Note: the PDK is modified. The flow below ran on ASAP7 with modified .lib files, in which the cells' delays, pin capacitances and power were randomly rescaled. The results are therefore not those of the original ASAP7. The other PDK files (.lef, .gds, wire RC) are unchanged.

<file path="src/rtl/neuron_mac_accum.sv">
`default_nettype none
// ============================================================================
//  Module      : neuron_mac_accum
//  Description : Serial multiply-accumulate front end of the digital neuron.
//                Loads a signed bias on start, accepts N_INPUTS signed (x, w)
//                pairs over a valid/ready handshake, adds each full-precision
//                product (sign-extended) to the accumulator and presents the
//                ACC_W-bit weighted sum with a one-cycle sum_valid pulse.
//  Ports       : clk, rst_n (async active-low)
//                start, bias       - begin evaluation, bias sampled with start
//                in_valid/in_ready - x/w pair handshake (ready only in ACC)
//                x, w              - signed activation / weight
//                sum_out           - registered signed weighted sum
//                sum_valid         - one-cycle pulse, sum_out final
//                busy              - evaluation in progress
//  Config      : MAC_SAT_EN defined   -> every add saturates to ACC_W range
//                MAC_SAT_EN undefined -> adds wrap modulo 2^ACC_W
//  Revision    : 1.0 - initial release
// ============================================================================
module neuron_mac_accum #(
    parameter int IN_W     = 8,
    parameter int W_W      = 8,
    parameter int ACC_W    = 21,
    parameter int N_INPUTS = 4
) (
    input  logic                    clk,
    input  logic                    rst_n,
    input  logic                    start,
    input  logic signed [ACC_W-1:0] bias,
    input  logic                    in_valid,
    output logic                    in_ready,
    input  logic signed [IN_W-1:0]  x,
    input  logic signed [W_W-1:0]   w,
    output logic signed [ACC_W-1:0] sum_out,
    output logic                    sum_valid,
    output logic                    busy
);

    localparam int CNT_W = (N_INPUTS > 1) ? $clog2(N_INPUTS) : 1;
    localparam int PRD_W = IN_W + W_W;

    localparam logic [1:0] c_IDLE = 2'd0;
    localparam logic [1:0] c_ACC  = 2'd1;
    localparam logic [1:0] c_DONE = 2'd2;

    localparam logic [CNT_W-1:0] c_LAST = CNT_W'(N_INPUTS - 1);

    logic [1:0]              r_state;
    logic signed [ACC_W-1:0] r_acc;
    logic [CNT_W-1:0]        r_count;
    logic signed [ACC_W-1:0] r_sum_out;

    logic signed [PRD_W-1:0] w_prod;
    logic signed [ACC_W-1:0] w_prod_ext;
    logic signed [ACC_W-1:0] w_sum;
    logic                    w_accept;

    assign w_prod     = x * w;
    assign w_prod_ext = ACC_W'(w_prod);     // signed cast sign-extends
    assign w_accept   = in_valid && (r_state == c_ACC) && !start;

`ifdef MAC_SAT_EN
    // One extra bit exposes overflow; the two top bits disagree on overflow
    // and the very top bit gives the true sign to clamp toward.
    logic signed [ACC_W:0] w_sum_wide;

    assign w_sum_wide = {r_acc[ACC_W-1], r_acc} + {w_prod_ext[ACC_W-1], w_prod_ext};

    always_comb begin
        w_sum = w_sum_wide[ACC_W-1:0];
        if (w_sum_wide[ACC_W] != w_sum_wide[ACC_W-1]) begin
            w_sum = w_sum_wide[ACC_W] ? {1'b1, {(ACC_W-1){1'b0}}}
                                      : {1'b0, {(ACC_W-1){1'b1}}};
        end
    end
`else
    assign w_sum = r_acc + w_prod_ext;
`endif

    always_ff @(posedge clk or negedge rst_n) begin
        if (!rst_n) begin
            r_state   <= c_IDLE;
            r_acc     <= '0;
            r_count   <= '0;
            r_sum_out <= '0;
        end else begin
            case (r_state)
                c_IDLE: begin
                    if (start) begin
                        r_state <= c_ACC;
                        r_acc   <= bias;
                        r_count <= '0;
                    end
                end
                c_ACC: begin
                    if (start) begin
                        // Restart: any pair presented this cycle is dropped.
                        r_acc   <= bias;
                        r_count <= '0;
                    end else if (w_accept) begin
                        r_acc   <= w_sum;
                        r_count <= r_count + 1'b1;
                        if (r_count == c_LAST) begin
                            // The final sum is captured on entry to DONE so
                            // that sum_out is already final while sum_valid
                            // is high during the DONE cycle.
                            r_sum_out <= w_sum;
                            r_state   <= c_DONE;
                        end
                    end
                end
                c_DONE: begin
                    if (start) begin
                        r_state <= c_ACC;
                        r_acc   <= bias;
                        r_count <= '0;
                    end else begin
                        r_state <= c_IDLE;
                    end
                end
                default: begin
                    r_state <= c_IDLE;
                end
            endcase
        end
    end

    assign in_ready  = (r_state == c_ACC);
    assign busy      = (r_state == c_ACC);
    assign sum_valid = (r_state == c_DONE);
    assign sum_out   = r_sum_out;

endmodule
`default_nettype wire

</file>
<file path="config.mk">
export PLATFORM = asap7
export DESIGN_NAME = neuron_mac_accum
export DESIGN_NICKNAME = d
export VERILOG_FILES = /design/src/rtl/neuron_mac_accum.sv
export SDC_FILE = /design/constraint.sdc
export NUM_CORES = 1
export LEC_CHECK = 0
export BUFFER_PORTS_ARGS = -buffer_cell BUFx2_ASAP7_75t_R
export CAP_MARGIN = 15
export CORE_ASPECT_RATIO = 1.2
export CORE_UTILIZATION = 55
export CORNER = TC
export DETAILED_ROUTE_END_ITERATION = 8
export GPL_TIMING_DRIVEN = 0
export MAX_ROUTING_LAYER = M5
export PLACE_DENSITY = 0.76
export SETUP_SLACK_MARGIN = 2.0
export SLEW_MARGIN = 25
export SYNTH_ARGS = -nofsm -noshare
export SYNTH_HDL_FRONTEND = slang
export SYNTH_SLANG_ARGS = --single-unit
export TC_NLDM_LIB_FILES = /design/modified/asap7sc7p5t_AO_RVT_TT_nldm_211120.lib /design/modified/asap7sc7p5t_INVBUF_RVT_TT_nldm_220122.lib /design/modified/asap7sc7p5t_OA_RVT_TT_nldm_211120.lib /design/modified/asap7sc7p5t_SIMPLE_RVT_TT_nldm_211120.lib /design/modified/asap7sc7p5t_SEQ_RVT_TT_nldm_220123.lib
</file>
<file path="constraint.sdc">
# times in ps, capacitances in fF
create_clock -name clk -period 1570 [get_ports clk]
set_clock_uncertainty 10 [all_clocks]
set_input_delay 314 -clock clk [delete_from_list [all_inputs] [get_ports clk]]
set_output_delay 314 -clock clk [all_outputs]
set_load 1 [all_outputs]
</file>
<file path="asap7_excerpts/config.mk">
# From asap7/config.mk (excerpt)
# The design's config.mk overrides what is set with ?=.
export DONT_USE_CELLS          = *x1p*_ASAP7* *xp*_ASAP7*
export DONT_USE_CELLS          += SDF* ICG*
export MIN_ROUTING_LAYER       ?= M2
export MIN_CLK_ROUTING_LAYER   ?= M4
export MAX_ROUTING_LAYER       ?= M7
</file>
<file path="asap7_excerpts/tech.lef">
# From asap7/lef/asap7_tech_1x_201209.lef (excerpt)
LAYER M2
  TYPE ROUTING ;
  DIRECTION HORIZONTAL ;
  WIDTH 0.018 ;
  PITCH 0.045 0.036 ;
END M2
LAYER M3
  TYPE ROUTING ;
  DIRECTION VERTICAL ;
  PITCH 0.036 ;
  WIDTH 0.018 ;
END M3
LAYER M4
  TYPE ROUTING ;
  DIRECTION HORIZONTAL ;
  PITCH 0.048 ;
  WIDTH 0.024 ;
END M4
LAYER M5
  TYPE ROUTING ;
  DIRECTION VERTICAL ;
  PITCH 0.048 ;
  WIDTH 0.024 ;
END M5
LAYER M6
  TYPE ROUTING ;
  DIRECTION HORIZONTAL ;
  PITCH 0.064 ;
  WIDTH 0.032 ;
END M6
LAYER M7
  TYPE ROUTING ;
  DIRECTION VERTICAL ;
  PITCH 0.064 ;
  WIDTH 0.032 ;
  TYPE ROUTING ;
  DIRECTION VERTICAL ;
END M7
# From asap7/lef/asap7sc7p5t_28_R_1x_220121a.lef (excerpt)
SITE asap7sc7p5t
  CLASS CORE ;
  SIZE 0.054 BY 0.270 ;
END asap7sc7p5t
</file>
<file path="asap7_excerpts/setRC.tcl">
# From asap7/setRC.tcl (excerpt)
# Resistance in kohm and capacitance in fF, per um of wire. Final timing uses extracted values instead.
set_layer_rc -layer M2 -resistance 4.62311E-02 -capacitance 1.84542E-01
set_layer_rc -layer M3 -resistance 3.63251E-02 -capacitance 1.53955E-01
set_layer_rc -layer M4 -resistance 2.03083E-02 -capacitance 1.89434E-01
set_layer_rc -layer M5 -resistance 1.93005E-02 -capacitance 1.71593E-01
set_layer_rc -layer M6 -resistance 1.18619E-02 -capacitance 1.76146E-01
set_layer_rc -layer M7 -resistance 1.25311E-02 -capacitance 1.47030E-01
set_wire_rc -signal -resistance 3.23151E-02 -capacitance 1.73323E-01
set_wire_rc -clock -resistance 5.13971E-02 -capacitance 1.44549E-01
</file>
<file path="asap7_excerpts/modified/cells.lib">
/* Modified .lib (not the original ASAP7 values) */
/* An excerpt, not the whole library; the values are the modified ones that the flow read. It holds,
   for a selection of cell families, the type with the most total area after synthesis of run 1. It
   also covers part of the worst setup path after layout of run 1. Some of that path's arcs have
   their delay table, with only the index points near the path's slews and loads. Where several
   tables fit an arc's edges, the slowest sets its delay; tables that set no delay on this path are
   left out. The other tables are samples, cut to their first index points. Units and nominal
   conditions, the same in each file, are given once. Other cells, attributes and tables are
   omitted. */
/* /design/modified/asap7sc7p5t_AO_RVT_TT_nldm_211120.lib (modified) */
library (asap7sc7p5t_AO_RVT_TT_nldm_211120) {
  delay_model : table_lookup;
  capacitive_load_unit (1,ff);
  leakage_power_unit : "1pW";
  time_unit : "1ps";
  voltage_unit : "1V";
  input_threshold_pct_fall : 50;
  input_threshold_pct_rise : 50;
  nom_voltage : 0.7;
  output_threshold_pct_fall : 50;
  output_threshold_pct_rise : 50;
  slew_lower_threshold_pct_fall : 10;
  slew_lower_threshold_pct_rise : 10;
  slew_upper_threshold_pct_fall : 90;
  slew_upper_threshold_pct_rise : 90;
  lu_table_template (delay_template_7x7_x1) {
    variable_1 : input_net_transition;
    variable_2 : total_output_net_capacitance;
  }
  cell (AO21x1_ASAP7_75t_R) {
    area : 0.08748;
    leakage_power () {
      value : 144.386;
    }
    pin (Y) {
      direction : output;
      function : "(A1 * A2) + (B)";
    }
    pin (A1) {
      direction : input;
      capacitance : 0.656109;
    }
    pin (A2) {
      direction : input;
      capacitance : 0.672624;
    }
    pin (B) {
      direction : input;
      capacitance : 0.67347;
    }
  }
  cell (AO221x1_ASAP7_75t_R) {
    area : 0.1458;
    pin (Y) {
      direction : output;
      function : "(A1 * A2) + (B1 * B2) + (C)";
      timing () {
        related_pin : "A2";
        timing_sense : positive_unate;
        timing_type : combinational;
        when : "(A1 * B1 * !B2 * !C)";
        cell_fall (delay_template_7x7_x1) {
          index_1 ("5, 10");
          index_2 ("2.88, 5.76, 11.52");
          values ( \
            "37.4, 47.3053, 65.6803", \
            "38.6556, 48.5639, 66.9509" \
          );
        }
      }
    }
    pin (A1) {
      direction : input;
      capacitance : 0.556854;
    }
    pin (A2) {
      direction : input;
      capacitance : 0.516375;
    }
    pin (B1) {
      direction : input;
      capacitance : 0.611046;
    }
    pin (B2) {
      direction : input;
      capacitance : 0.572246;
    }
    pin (C) {
      direction : input;
      capacitance : 0.568356;
    }
  }
}
/* /design/modified/asap7sc7p5t_INVBUF_RVT_TT_nldm_220122.lib (modified) */
library (asap7sc7p5t_INVBUF_RVT_TT_nldm_211120) {
  lu_table_template (delay_template_7x7_x1) {
    variable_1 : input_net_transition;
    variable_2 : total_output_net_capacitance;
  }
  cell (BUFx2_ASAP7_75t_R) {
    area : 0.0729;
    leakage_power () {
      value : 236.017;
    }
    pin (Y) {
      direction : output;
      function : "A";
      timing () {
        related_pin : "A";
        timing_sense : positive_unate;
        timing_type : combinational;
        cell_fall (delay_template_7x7_x1) {
          index_1 ("5, 10, 20, 40, 80");
          index_2 ("1.44, 2.88, 5.76, 11.52");
          values ( \
            "17.3609, 20.2266, 25.1737, 34.2712", \
            "18.945, 21.8312, 26.7788, 35.8768", \
            "22.4042, 25.21, 30.0946, 39.2884", \
            "28.455, 31.4163, 36.3834, 45.518", \
            "36.8016, 39.992, 45.2148, 54.448" \
          );
        }
      }
    }
    pin (A) {
      direction : input;
      capacitance : 0.518251;
    }
  }
  cell (INVx1_ASAP7_75t_R) {
    area : 0.04374;
    leakage_power () {
      value : 90.0395;
    }
    pin (Y) {
      direction : output;
      function : "!A";
      timing () {
        related_pin : "A";
        timing_sense : negative_unate;
        timing_type : combinational;
        cell_rise (delay_template_7x7_x1) {
          index_1 ("10, 20, 40, 80");
          index_2 ("1.44, 2.88");
          values ( \
            "14.4037, 21.468", \
            "18.9331, 26.2441", \
            "25.6663, 35.0128", \
            "34.8729, 48.0385" \
          );
        }
      }
    }
    pin (A) {
      direction : input;
      capacitance : 0.669522;
    }
  }
}
/* /design/modified/asap7sc7p5t_OA_RVT_TT_nldm_211120.lib (modified) */
library (asap7sc7p5t_OA_RVT_TT_nldm_211120) {
  lu_table_template (delay_template_7x7_x1) {
    variable_1 : input_net_transition;
    variable_2 : total_output_net_capacitance;
  }
  cell (OA211x2_ASAP7_75t_R) {
    area : 0.11664;
    pin (Y) {
      direction : output;
      function : "(A1 * B * C) + (A2 * B * C)";
      timing () {
        related_pin : "A1";
        timing_sense : positive_unate;
        timing_type : combinational;
        cell_fall (delay_template_7x7_x1) {
          index_1 ("10, 20, 40");
          index_2 ("2.88, 5.76");
          values ( \
            "35.3622, 41.4631", \
            "37.631, 43.7539", \
            "42.3507, 48.4243" \
          );
        }
      }
    }
    pin (A1) {
      direction : input;
      capacitance : 0.614996;
    }
    pin (A2) {
      direction : input;
      capacitance : 0.651304;
    }
    pin (B) {
      direction : input;
      capacitance : 0.496203;
    }
    pin (C) {
      direction : input;
      capacitance : 0.509612;
    }
  }
  cell (OA21x2_ASAP7_75t_R) {
    area : 0.10206;
    leakage_power () {
      value : 305.854;
    }
    pin (Y) {
      direction : output;
      function : "(A1 * B) + (A2 * B)";
    }
    pin (A1) {
      direction : input;
      capacitance : 0.698902;
    }
    pin (A2) {
      direction : input;
      capacitance : 0.736963;
    }
    pin (B) {
      direction : input;
      capacitance : 0.721544;
    }
  }
}
/* /design/modified/asap7sc7p5t_SIMPLE_RVT_TT_nldm_211120.lib (modified) */
library (asap7sc7p5t_SIMPLE_RVT_TT_nldm_211120) {
  lu_table_template (delay_template_7x7_x1) {
    variable_1 : input_net_transition;
    variable_2 : total_output_net_capacitance;
  }
  power_lut_template (power_template_7x7_x1) {
    variable_1 : input_transition_time;
    variable_2 : total_output_net_capacitance;
  }
  cell (AND2x2_ASAP7_75t_R) {
    area : 0.08748;
    leakage_power () {
      value : 185.735;
    }
    pin (Y) {
      direction : output;
      function : "(A * B)";
      timing () {
        related_pin : "B";
        timing_sense : positive_unate;
        timing_type : combinational;
        cell_rise (delay_template_7x7_x1) {
          index_1 ("10, 20, 40");
          index_2 ("1.44, 2.88");
          values ( \
            "24.1983, 28.3445", \
            "27.7036, 31.8192", \
            "33.5634, 37.7797" \
          );
        }
      }
    }
    pin (A) {
      direction : input;
      capacitance : 0.454326;
    }
    pin (B) {
      direction : input;
      capacitance : 0.494743;
    }
  }
  cell (FAx1_ASAP7_75t_R) {
    area : 0.20412;
    leakage_power () {
      value : 343.746;
    }
    pin (CON) {
      direction : output;
      function : "(!A * !B) + (!A * !CI) + (!B * !CI)";
      timing () {
        related_pin : "B";
        timing_sense : negative_unate;
        timing_type : combinational;
        when : "(A * !CI)";
        cell_fall (delay_template_7x7_x1) {
          index_1 ("20, 40");
          index_2 ("0.72, 1.44");
          values ( \
            "26.6133, 32.2097", \
            "33.9855, 40.3673" \
          );
        }
      }
      internal_power () {
        related_pin : "CI";
        when : "(!A * B)";
        rise_power (power_template_7x7_x1) {
          index_1 ("5, 10, 20");
          index_2 ("0.72, 1.44, 2.88");
          values ( \
            "0.193806, 0.194559, 0.195272", \
            "0.192435, 0.193098, 0.193975", \
            "0.188252, 0.190262, 0.191504" \
          );
        }
      }
    }
    pin (SN) {
      direction : output;
      function : "(A * B * !CI) + (A * !B * CI) + (!A * B * CI) + (!A * !B * !CI)";
    }
    pin (A) {
      direction : input;
      capacitance : 1.71734;
    }
    pin (B) {
      direction : input;
      capacitance : 1.87691;
    }
    pin (CI) {
      direction : input;
      capacitance : 1.40479;
    }
  }
  cell (NAND2x1_ASAP7_75t_R) {
    area : 0.08748;
    leakage_power () {
      value : 129.554;
    }
    pin (Y) {
      direction : output;
      function : "(!A) + (!B)";
      timing () {
        related_pin : "A";
        timing_sense : negative_unate;
        timing_type : combinational;
        cell_rise (delay_template_7x7_x1) {
          index_1 ("5, 10");
          index_2 ("0.72, 1.44, 2.88");
          values ( \
            "10.0658, 12.9411, 18.5491", \
            "11.7297, 14.6994, 20.2887" \
          );
        }
      }
    }
    pin (A) {
      direction : input;
      capacitance : 1.26743;
    }
    pin (B) {
      direction : input;
      capacitance : 1.26762;
    }
  }
  cell (NOR2x1_ASAP7_75t_R) {
    area : 0.08748;
    leakage_power () {
      value : 129.659;
    }
    pin (Y) {
      direction : output;
      function : "(!A * !B)";
      timing () {
        related_pin : "A";
        timing_sense : negative_unate;
        timing_type : combinational;
        cell_rise (delay_template_7x7_x1) {
          index_1 ("5, 10, 20");
          index_2 ("0.72, 1.44, 2.88");
          values ( \
            "13.2945, 17.3134, 25.2307", \
            "15.4483, 19.4989, 27.4574", \
            "18.8679, 23.3752, 31.3764" \
          );
        }
      }
    }
    pin (A) {
      direction : input;
      capacitance : 1.26171;
    }
    pin (B) {
      direction : input;
      capacitance : 1.28165;
    }
  }
  cell (OR2x2_ASAP7_75t_R) {
    area : 0.08748;
    leakage_power () {
      value : 163.703;
    }
    pin (Y) {
      direction : output;
      function : "(A) + (B)";
    }
    pin (A) {
      direction : input;
      capacitance : 0.491515;
    }
    pin (B) {
      direction : input;
      capacitance : 0.505141;
    }
  }
  cell (OR3x1_ASAP7_75t_R) {
    area : 0.08748;
    pin (Y) {
      direction : output;
      function : "(A) + (B) + (C)";
      timing () {
        related_pin : "A";
        timing_sense : positive_unate;
        timing_type : combinational;
        cell_fall (delay_template_7x7_x1) {
          index_1 ("10, 20, 40, 80");
          index_2 ("1.44, 2.88");
          values ( \
            "27.9508, 33.3981", \
            "30.5835, 36.0242", \
            "35.6925, 41.192", \
            "43.2875, 48.9424" \
          );
        }
      }
    }
    pin (A) {
      direction : input;
      capacitance : 0.573764;
    }
    pin (B) {
      direction : input;
      capacitance : 0.53647;
    }
    pin (C) {
      direction : input;
      capacitance : 0.536748;
    }
  }
  cell (TIEHIx1_ASAP7_75t_R) {
    area : 0.04374;
    leakage_power () {
      value : 1.71859;
    }
    pin (H) {
      direction : output;
      function : "1";
    }
  }
  cell (XNOR2x2_ASAP7_75t_R) {
    area : 0.16038;
    leakage_power () {
      value : 371.363;
    }
    pin (Y) {
      direction : output;
      function : "(A * B) + (!A * !B)";
      timing () {
        related_pin : "A";
        timing_sense : positive_unate;
        timing_type : combinational;
        when : "B";
        cell_rise (delay_template_7x7_x1) {
          index_1 ("5, 10");
          index_2 ("1.44, 2.88");
          values ( \
            "25.4723, 29.7711", \
            "26.8153, 31.1136" \
          );
        }
      }
      internal_power () {
        related_pin : "B";
        when : "!A";
        rise_power (power_template_7x7_x1) {
          index_1 ("5, 10");
          index_2 ("1.44, 2.88, 5.76");
          values ( \
            "0.352578, 0.358221, 0.363766", \
            "0.349727, 0.355136, 0.360479" \
          );
        }
      }
    }
    pin (A) {
      direction : input;
      capacitance : 0.924022;
    }
    pin (B) {
      direction : input;
      capacitance : 0.893331;
    }
  }
}
/* /design/modified/asap7sc7p5t_SEQ_RVT_TT_nldm_220123.lib (modified) */
library (asap7sc7p5t_SEQ_RVT_TT_nldm_220123) {
  lu_table_template (delay_template_7x7) {
    variable_1 : input_net_transition;
    variable_2 : total_output_net_capacitance;
  }
  power_lut_template (passive_power_template_7x1) {
    variable_1 : input_transition_time;
  }
  cell (DFFASRHQNx1_ASAP7_75t_R) {
    area : 0.37908;
    leakage_power () {
      value : 401.091;
    }
    pin (QN) {
      direction : output;
      function : "IQN";
      timing () {
        related_pin : "CLK";
        timing_sense : non_unate;
        timing_type : rising_edge;
        cell_rise (delay_template_7x7) {
          index_1 ("5, 10, 20");
          index_2 ("0.72, 1.44");
          values ( \
            "77.9547, 85.8384", \
            "80.5763, 88.4573", \
            "85.6765, 93.5838" \
          );
        }
      }
    }
    pin (CLK) {
      direction : input;
      capacitance : 0.541592;
      internal_power () {
        when : "(!D * !RESETN * !SETN * !QN)";
        rise_power (passive_power_template_7x1) {
          index_1 ("5, 10, 20");
          values ( \
            "0.205601, 0.203363, 0.199606" \
          );
        }
      }
    }
    pin (D) {
      direction : input;
      capacitance : 0.657164;
    }
    pin (RESETN) {
      direction : input;
      capacitance : 0.865554;
    }
    pin (SETN) {
      direction : input;
      capacitance : 1.26296;
    }
    ff (IQN,IQNN) {
      clear : "!SETN";
      clocked_on : "CLK";
      next_state : "!D";
      preset : "!RESETN";
    }
  }
}
</file>
# results with the modified .lib
* Use of the excerpt's cells after synthesis of run 1
** Cells by type
- DFFASRHQNx1 :: count 46, total area 17.438 µm²
- FAx1 :: count 65, total area 13.268 µm²
- XNOR2x2 :: count 53, total area 8.500 µm²
- NAND2x1 :: count 72, total area 6.299 µm²
- INVx1 :: count 130, total area 5.686 µm²
- AND2x2 :: count 50, total area 4.374 µm²
- OA21x2 :: count 30, total area 3.062 µm²
- AO21x1 :: count 30, total area 2.624 µm²
- BUFx2 :: count 36, total area 2.624 µm²
- OA211x2 :: count 20, total area 2.333 µm²
- NOR2x1 :: count 23, total area 2.012 µm²
- OR2x2 :: count 19, total area 1.662 µm²
- OR3x1 :: count 14, total area 1.225 µm²
- AO221x1 :: count 5, total area 0.729 µm²
- TIEHIx1 :: count 1, total area 0.044 µm²
- types not in the excerpt (27) :: count 146, total area 19.800 µm²
- all cells :: count 740, total area 91.679 µm²

* Cell delays on the worst setup path of the routed design of run 1
Extracted parasitics: loads include the wires, and delays are computed at the effective capacitance, not at the whole load.
** Start of the path
- Path kind :: input to register
- Input arrival :: 314.0 ps
** Arcs
- BUFx2 :: timing arc A->Y, edge in and out fall->fall, wire delay to the input 0.0 ps, slew at the input 0.1 ps, fanout 2, output load 1.99 fF, arc delay 16.8 ps, output arrival 330.9 ps
- BUFx2 :: timing arc A->Y, edge in and out fall->fall, wire delay to the input 0.2 ps, slew at the input 11.0 ps, fanout 10, output load 11.41 fF, arc delay 34.5 ps, output arrival 365.5 ps
- INVx1 :: timing arc A->Y, edge in and out fall->rise, wire delay to the input 2.3 ps, slew at the input 44.0 ps, fanout 2, output load 2.21 fF, arc delay 31.7 ps, output arrival 399.6 ps
- AND2x2 :: timing arc B->Y, edge in and out rise->rise, wire delay to the input 0.3 ps, slew at the input 37.9 ps, fanout 1, output load 1.66 fF, arc delay 33.5 ps, output arrival 433.4 ps
- FAx1 :: timing arc CI->SN, edge in and out rise->fall, wire delay to the input 0.1 ps, slew at the input 15.4 ps, fanout 1, output load 0.82 fF, arc delay 53.9 ps, output arrival 487.4 ps
- INVx1 :: timing arc A->Y, edge in and out fall->rise, wire delay to the input 0.1 ps, slew at the input 38.2 ps, fanout 1, output load 1.99 fF, arc delay 28.5 ps, output arrival 515.9 ps
- FAx1 :: timing arc B->SN, edge in and out rise->fall, wire delay to the input 0.1 ps, slew at the input 33.9 ps, fanout 1, output load 0.92 fF, arc delay 63.9 ps, output arrival 579.9 ps
- INVx1 :: timing arc A->Y, edge in and out fall->rise, wire delay to the input 0.1 ps, slew at the input 50.7 ps, fanout 1, output load 2.07 fF, arc delay 32.6 ps, output arrival 612.6 ps
- FAx1 :: timing arc B->CON, edge in and out rise->fall, wire delay to the input 0.2 ps, slew at the input 38.8 ps, fanout 1, output load 0.71 fF, arc delay 33.5 ps, output arrival 646.3 ps
- FAx1 :: timing arc CON->SN, edge in and out fall->rise, wire delay to the input 0.0 ps, slew at the input 35.9 ps, fanout 1, output load 0.72 fF, arc delay 26.8 ps, output arrival 673.1 ps
- INVx1 :: timing arc A->Y, edge in and out rise->fall, wire delay to the input 0.1 ps, slew at the input 47.6 ps, fanout 1, output load 1.91 fF, arc delay 26.4 ps, output arrival 699.5 ps
- FAx1 :: timing arc B->CON, edge in and out fall->rise, wire delay to the input 0.1 ps, slew at the input 30.3 ps, fanout 4, output load 2.75 fF, arc delay 58.0 ps, output arrival 757.7 ps
- FAx1 :: timing arc CON->SN, edge in and out rise->fall, wire delay to the input 0.0 ps, slew at the input 87.4 ps, fanout 1, output load 1.49 fF, arc delay 41.3 ps, output arrival 799.0 ps
- FAx1 :: timing arc CI->CON, edge in and out fall->rise, wire delay to the input 0.1 ps, slew at the input 63.7 ps, fanout 5, output load 4.95 fF, arc delay 92.3 ps, output arrival 891.5 ps
- FAx1 :: timing arc CON->SN, edge in and out rise->fall, wire delay to the input 0.0 ps, slew at the input 142.2 ps, fanout 1, output load 0.55 fF, arc delay 35.4 ps, output arrival 926.9 ps
- BUFx2 :: timing arc A->Y, edge in and out fall->fall, wire delay to the input 0.0 ps, slew at the input 48.1 ps, fanout 7, output load 5.53 fF, arc delay 37.5 ps, output arrival 964.4 ps
- AND2x2 :: timing arc B->Y, edge in and out fall->fall, wire delay to the input 0.4 ps, slew at the input 23.4 ps, fanout 1, output load 0.84 fF, arc delay 27.8 ps, output arrival 992.6 ps
- AO221x1 :: timing arc B1->Y, edge in and out fall->fall, wire delay to the input 0.1 ps, slew at the input 9.9 ps, fanout 3, output load 2.08 fF, arc delay 32.9 ps, output arrival 1025.6 ps
- OA211x2 :: timing arc A1->Y, edge in and out fall->fall, wire delay to the input 0.2 ps, slew at the input 21.8 ps, fanout 3, output load 3.91 fF, arc delay 39.9 ps, output arrival 1065.6 ps
- OR3x1 :: timing arc A->Y, edge in and out fall->fall, wire delay to the input 0.7 ps, slew at the input 24.0 ps, fanout 2, output load 2.33 fF, arc delay 34.8 ps, output arrival 1101.1 ps
- AND2x2 :: timing arc B->Y, edge in and out fall->fall, wire delay to the input 0.3 ps, slew at the input 21.6 ps, fanout 1, output load 0.60 fF, arc delay 26.6 ps, output arrival 1128.0 ps
- AO221x1 :: timing arc A2->Y, edge in and out fall->fall, wire delay to the input 0.0 ps, slew at the input 8.7 ps, fanout 4, output load 3.26 fF, arc delay 39.5 ps, output arrival 1167.6 ps
- AND2x2 :: timing arc A->Y, edge in and out fall->fall, wire delay to the input 0.1 ps, slew at the input 28.5 ps, fanout 1, output load 1.21 fF, arc delay 31.9 ps, output arrival 1199.6 ps
- AOI211x1 :: timing arc A1->Y, edge in and out fall->rise, wire delay to the input 0.1 ps, slew at the input 11.0 ps, fanout 1, output load 0.78 fF, arc delay 14.5 ps, output arrival 1214.2 ps
** At the end point
- Arrival time :: 1214.3 ps
- Required time :: 1589.3 ps
- Setup slack :: 375.0 ps

# results with the modified .lib
==> results of run 1 <==
==> worst max-delay path by stage <==
stage	start	end	slack [ps]	depth (start not counted)
6_report	x[0]	r_acc[20]$_DFFE_PN0P_	375	21
5_1_grt	x[0]	r_acc[20]$_DFFE_PN0P_	334	21
4_1_cts	x[0]	r_acc[20]$_DFFE_PN0P_	374	21
3_5_place_dp	x[0]	r_acc[20]$_DFFE_PN0P_	302	21
3_3_place_gp	x[0]	r_acc[20]$_DFFE_PN0P_	316	21
2_1_floorplan	x[0]	r_acc[20]$_DFFE_PN0P_	395	20
==> sequential cells by signal (all words and copies together) (netlist names) <==
name,count
sum_out,21
r_state,2
r_acc,21
r_count,2
==> cell usage in the layout, fill, tap and decap left out, types with 3 or more instances in the layout <==
cell           n
OA21x2        30
AO21x1        30
BUFx16f        3
NAND2x1       72
DFFASRHQNx1   46
NAND3x1        5
NOR2x1        23
AND4x1         5
OR4x1          3
NOR3x1         3
AO32x1         3
BUFx4          5
XNOR2x2       53
AO22x1         3
AOI21x1       19
XOR2x2        29
INVx1        130
AOI211x1       5
AO31x2         5
AND2x2        50
AND3x1        17
OAI21x1       13
OA211x2       20
FAx1          65
AO221x1        5
OR3x1         14
OR2x2         19
BUFx2         93
MAJx2         16
TIEHIx1       46
==> per-stage QoR <==
step	hold slack, ps	utilization, %	cell area [um^2]	instances
finish	73.8	62.3	102	956
global route	77.1	62.3	102	956
CTS	74.3	61.9	102	954
detailed placement	76.4	61.3	101	946
global placement	75.0	61.3	101	946
floorplan	72.3	-	93.6	785
==> cells by family after synthesis <==
logic type	Yosys count	synth area share, %
and+or+nand+nor	216	21.6
buffers and inverters	168	9.29
AOI/OAI and AO/OA	142	18.2
xor gates and xnor gates	86	15.1
adders and majority gates	81	16.8
DFF	46	19.0
other	1	0.0477
==> layer usage <==
metal  track usage [%]  share of wire, %
M7                   -                 0
M6                   -                 0
M5                1.99               2.2
M4               0.936               7.9
M3                23.1                55
M2                22.4                35
==> layout make-up <==
type | instances | share of cell area [%]
buffer | 37 | 2.70
clock buffer | 6 | 0.811
clock inverter | 2 | 0.185
inverter | 131 | 5.60
multi-input combinational | 525 | 64.1
sequential | 46 | 17.0
tap | 104 | 2.96
tie | 46 | 1.96
timing repair buffer | 59 | 4.68
==> impl_metrics.yaml, run 1 <==
drt:
  routed-wl-m4_um: 142
  vias: 6305
  detail_route.wl_per_cell_um: 1.87
  drcViolationCount: 0
  vias_per_cell: 6.60
  dr_wl_m3_um: 985
  routed_wl_um: 1790
  drt_iter0_markers: 196
  firstDrtPassIters: 3
  wirelength_m2_um: 622
  ant_nets: 0
worst_setup_path:
  crit_chain: "BUFx2 -> BUFx2 -> INVx1 -> AND2x2 -> FAx1 -> INVx1 -> FAx1 -> INVx1 -> FAx1 -> INVx1 -> FAx1 -> FAx1 -> BUFx2 -> AND2x2 -> AO221x1 -> OA211x2 -> OR3x1 -> AND2x2 -> AO221x1 -> AND2x2 -> AOI211x1"
  cp_common_cell: "FAx1"
  reg2reg_depth: 16
  timing.rr.start: "r_acc[5]$_DFFE_PN0P_"
  crit_family: "adder cells"
  critPathSlowestCell: "FAx1"
  cp.arrival_ps: 1214
  reg2reg_to: "r_acc[20]$_DFFE_PN0P_"
  endpoint_kind: "flip-flop"
  reg2reg_slack_ps: 606
  critPathKind: "in -> reg"
  worst-path-buf-inv: 7
  cp.required_ps: 1589
  start_kind: "primary input"
  critPathMaxFanout: 10
  max_stage_delay_ps: 128
sta:
  final.setup.worst_slack_ps: 375
  worst_pin_slew_ps: 170
  finalMaxSlewViolations: 0
  max-slew-margin-rel_pct: 46.9
  fmax_mhz: 837
  finalHoldViolations: 0
  fin_crit_ps: 1195
  min_period_over_period_pct: 76.1
  rsz0062_at_grt: "false"
  tns_ps: 0
  finalSetupViolations: 0
cts:
  clk_pin_slew_ps: 29
  cts_resized: 0
  cts_buffers: 5
  cts-root-buf: "BUFx4"
  clock_latency_ps: 57
  cts_tree: "done"
  holdBufCountCts: 0
  cts_setup_buffers: 0
  cts_max_level: 2
  cts_buffer_depth: 2
  clock-sinks: 46
worst_hold_path:
  holdPathStages: 1
  holdPathEnd: "sum_out[17]$_DFFE_PN0P_"
  min-delay-start: "sum_out[17]$_DFFE_PN0P_"
  holdCritPathClass: "reg -> reg"
synthesis:
  syn_area_um2: 91.7
  synth_top_area_share_pct: 19.0
  ys_seq_area_share_pct: 19.0
  avgSynthCellArea_um2: 0.124
  yosys_warnings: 1
  yosys.area.top_type: "DFFASRHQNx1"
  synthCells: 740
  synth_commonest_cells: "INVx1, NAND2x1, FAx1, XNOR2x2, AND2x2"
  synth_area_leaders: "DFFASRHQNx1, FAx1, XNOR2x2"
  async_flop_share_pct: 100
  yosys_register_bits: 46
  synth_cell_types: 42
  post-synth-top-count-cell: "INVx1"
  ys.flop_type: "DFFASRHQNx1"
cells_and_area:
  antenna_cells: 0
  drive_gt1_share_pct: 39.3
  nNetsFinal: 957
  fill_cells: 886
  multi_input_area_um2: 65.7
  layout-area-overhead-vs-synth_pct: 11.8
  regArea_um2: 17.4
global_routing:
  grt-ovfl-total: 0
  grt_max_degree: 47
  grt_pass1_wl_um: 2980
  grt_pass1_vias: 6228
  track_usage_pct: 13.1
status:
  status: "finished, final reports clean"
placement:
  dp_hpwl_um: 1570
  gp_congestion: 0.613
  dp_slack_ps: 302
  portBuffers: 57
floorplanning:
  start_util_pct: 55.7
  io_pins: 65
  core_um2: 165
  die_h_um: 16.1
  fp.dieArea_um2: 223
  die_w_um: 13.8
  placementRows: 52
flow_run:
  maxCapViolations: 0
Power of run 1 is left out: the tool's default activity adds up to more than one toggle a clock period on the data nets, which glitch-free logic cannot reach.
==> inputs of run 2 (changes only) <==
PLACE_DENSITY = 0.79   (was 0.76)
clock period = 1070 ps   (was 1570 ps; I/O delays follow)
# results with the modified .lib
==> run 2 against run 1 <==
First-iteration DRC count shrank 24%; worst hold slack lost 0.29 ps; die area is the same; via count is essentially flat; utilization down 0.33 points; sequential share of layout area grew 0.090 points; register-to-register slack worse by 450 ps.
==> impl_metrics.yaml, run 2 (synthesis gave the netlist of run 1 again) <==
cells_and_area:
  nNetsFinal: 960
  multi_input_area_um2: 65.7
  antenna_cells: 0
  final_cell_mix: "INVx1, BUFx2, NAND2x1"
  fill_cells: 924
  drive_gt1_share_pct: 39.5
  final_common_cell: "INVx1"
  layout-area-overhead-vs-synth_pct: 11.2
  regArea_um2: 17.4
status:
  status: "finished, final reports clean"
flow_run:
  maxCapViolations: 0
cts:
  cts_buffer_depth: 2
  cts_max_level: 2
  cts_buffers: 5
  clock-sinks: 46
  cts-root-buf: "BUFx4"
  cts_tree: "done"
  clk_pin_slew_ps: 27
  cts_resized: 0
  clock_latency_ps: 56
worst_setup_path:
  cp.arrival_ps: 1048
  critPathKind: "in -> reg"
  cp.required_ps: 1088
  endpoint_kind: "flip-flop"
  critPathMaxFanout: 10
  start_kind: "primary input"
sta:
  max-slew-margin-rel_pct: 29.8
  final.setup.worst_slack_ps: 40.7
  fin_crit_ps: 1029
  finalMaxSlewViolations: 0
  finalSetupViolations: 0
  finalHoldViolations: 0
  fmax_mhz: 972
  worst_pin_slew_ps: 225
  min_period_over_period_pct: 96.2
  rsz0062_at_grt: "false"
placement:
  dp_slack_ps: -88.7
  gp_congestion: 0.616
  dp_hpwl_um: 1500
  portBuffers: 57
floorplanning:
  die_h_um: 16.1
  start_util_pct: 55.7
  die_w_um: 13.8
  core_um2: 165
  fp.dieArea_um2: 223
  io_pins: 65
  placementRows: 52
drt:
  firstDrtPassIters: 4
  drt_iter0_markers: 148
  ant_nets: 0
  vias: 6301
  drcViolationCount: 0
  vias_per_cell: 6.58
  routed_wl_um: 1730
  detail_route.wl_per_cell_um: 1.80
global_routing:
  grt_max_degree: 47
  grt-ovfl-total: 0
  grt_pass1_vias: 6046
  track_usage_pct: 12.8
  grt_pass1_wl_um: 2870
worst_hold_path:
  holdCritPathClass: "reg -> reg"
==> run 2: changes by cell type in the layout (fill, tap and decap cells not counted), sizes merged <==
cell  change
BUF       +2
==> run 2: path summary, 6_finish.rpt <==
kind | start | to | slack (ps) | cells after the start
setup / recovery | w[4] | r_acc[16]$_DFFE_PN0P_ | 41 | 18
hold / removal | sum_out[2]$_DFFE_PN0P_ | sum_out[2]$_DFFE_PN0P_ | 74 | 1
setup reg to reg | r_acc[5]$_DFFE_PN0P_ | r_acc[20]$_DFFE_PN0P_ | 158 | 17
hold reg to reg | sum_out[2]$_DFFE_PN0P_ | sum_out[2]$_DFFE_PN0P_ | 74 | 1
max in group asynchronous | rst_n | r_acc[19]$_DFFE_PN0P_ | 832 | 1
min in group asynchronous | rst_n | sum_out[5]$_DFFE_PN0P_ | 159 | 1
==> run 2: timing repair <==
| action | CTS | global route |
|---|---|---|
| setup buffers | 1 | 4 |
| setup endpoints to repair | 6 | 8 |
| pin swaps | 1 | 1 |
| hold buffers | 0 | 0 |
| cloned | 0 | 0 |
==> run 2: final cells by class <==
class	count	share of cell area, %
clock inverters	2	0.143
inverters	131	5.63
clock buffers	5	0.501
tie cells	46	1.97
flip-flops and latches	46	17.1
multi-input cells	525	64.4
well taps	104	2.97
plain buffers	37	2.75
repair buffers	62	4.50
==> run 2: critical path, stage by stage <==
cell,delay (ps)
BUFx2,18
BUFx2,38
XNOR2x2,54
AND2x2,32
INVx1,34
FAx1,98
FAx1,76
INVx1,31
FAx1,110
XNOR2x2,60
XOR2x2,53
AND5x1,50
OA211x2,36
NOR3x1,29
OA21x2,30
XOR2x2,33
OA211x2,34
AOI21x1,13
==> run 2: layer usage <==
metal / routed length, um / part of all wire (%) / global-route usage (%)
M6: 0 / 0 / -
M7: 0 / 0 / -
M4: 164 / 9.5 / 1.27
M3: 916 / 53 / 21.7
M2: 614 / 36 / 22.7
M5: 31 / 1.8 / 1.61
==> run 2: through the flow <==
step	util (%)	setup TNS, ps	std cells	area [um^2]	hold slack (ps)
5_1_grt	62.0	0	958	102	74.3
4_1_cts	61.8	0	954	102	73.2
2_1_floorplan	-	0	785	93.7	72.3
3_5_place_dp	61.3	-1107	946	101	75.1
6_report	62.0	0	958	102	73.5
3_3_place_gp	61.3	-882	946	101	74.9
Power of run 2 is left out for the same reason.
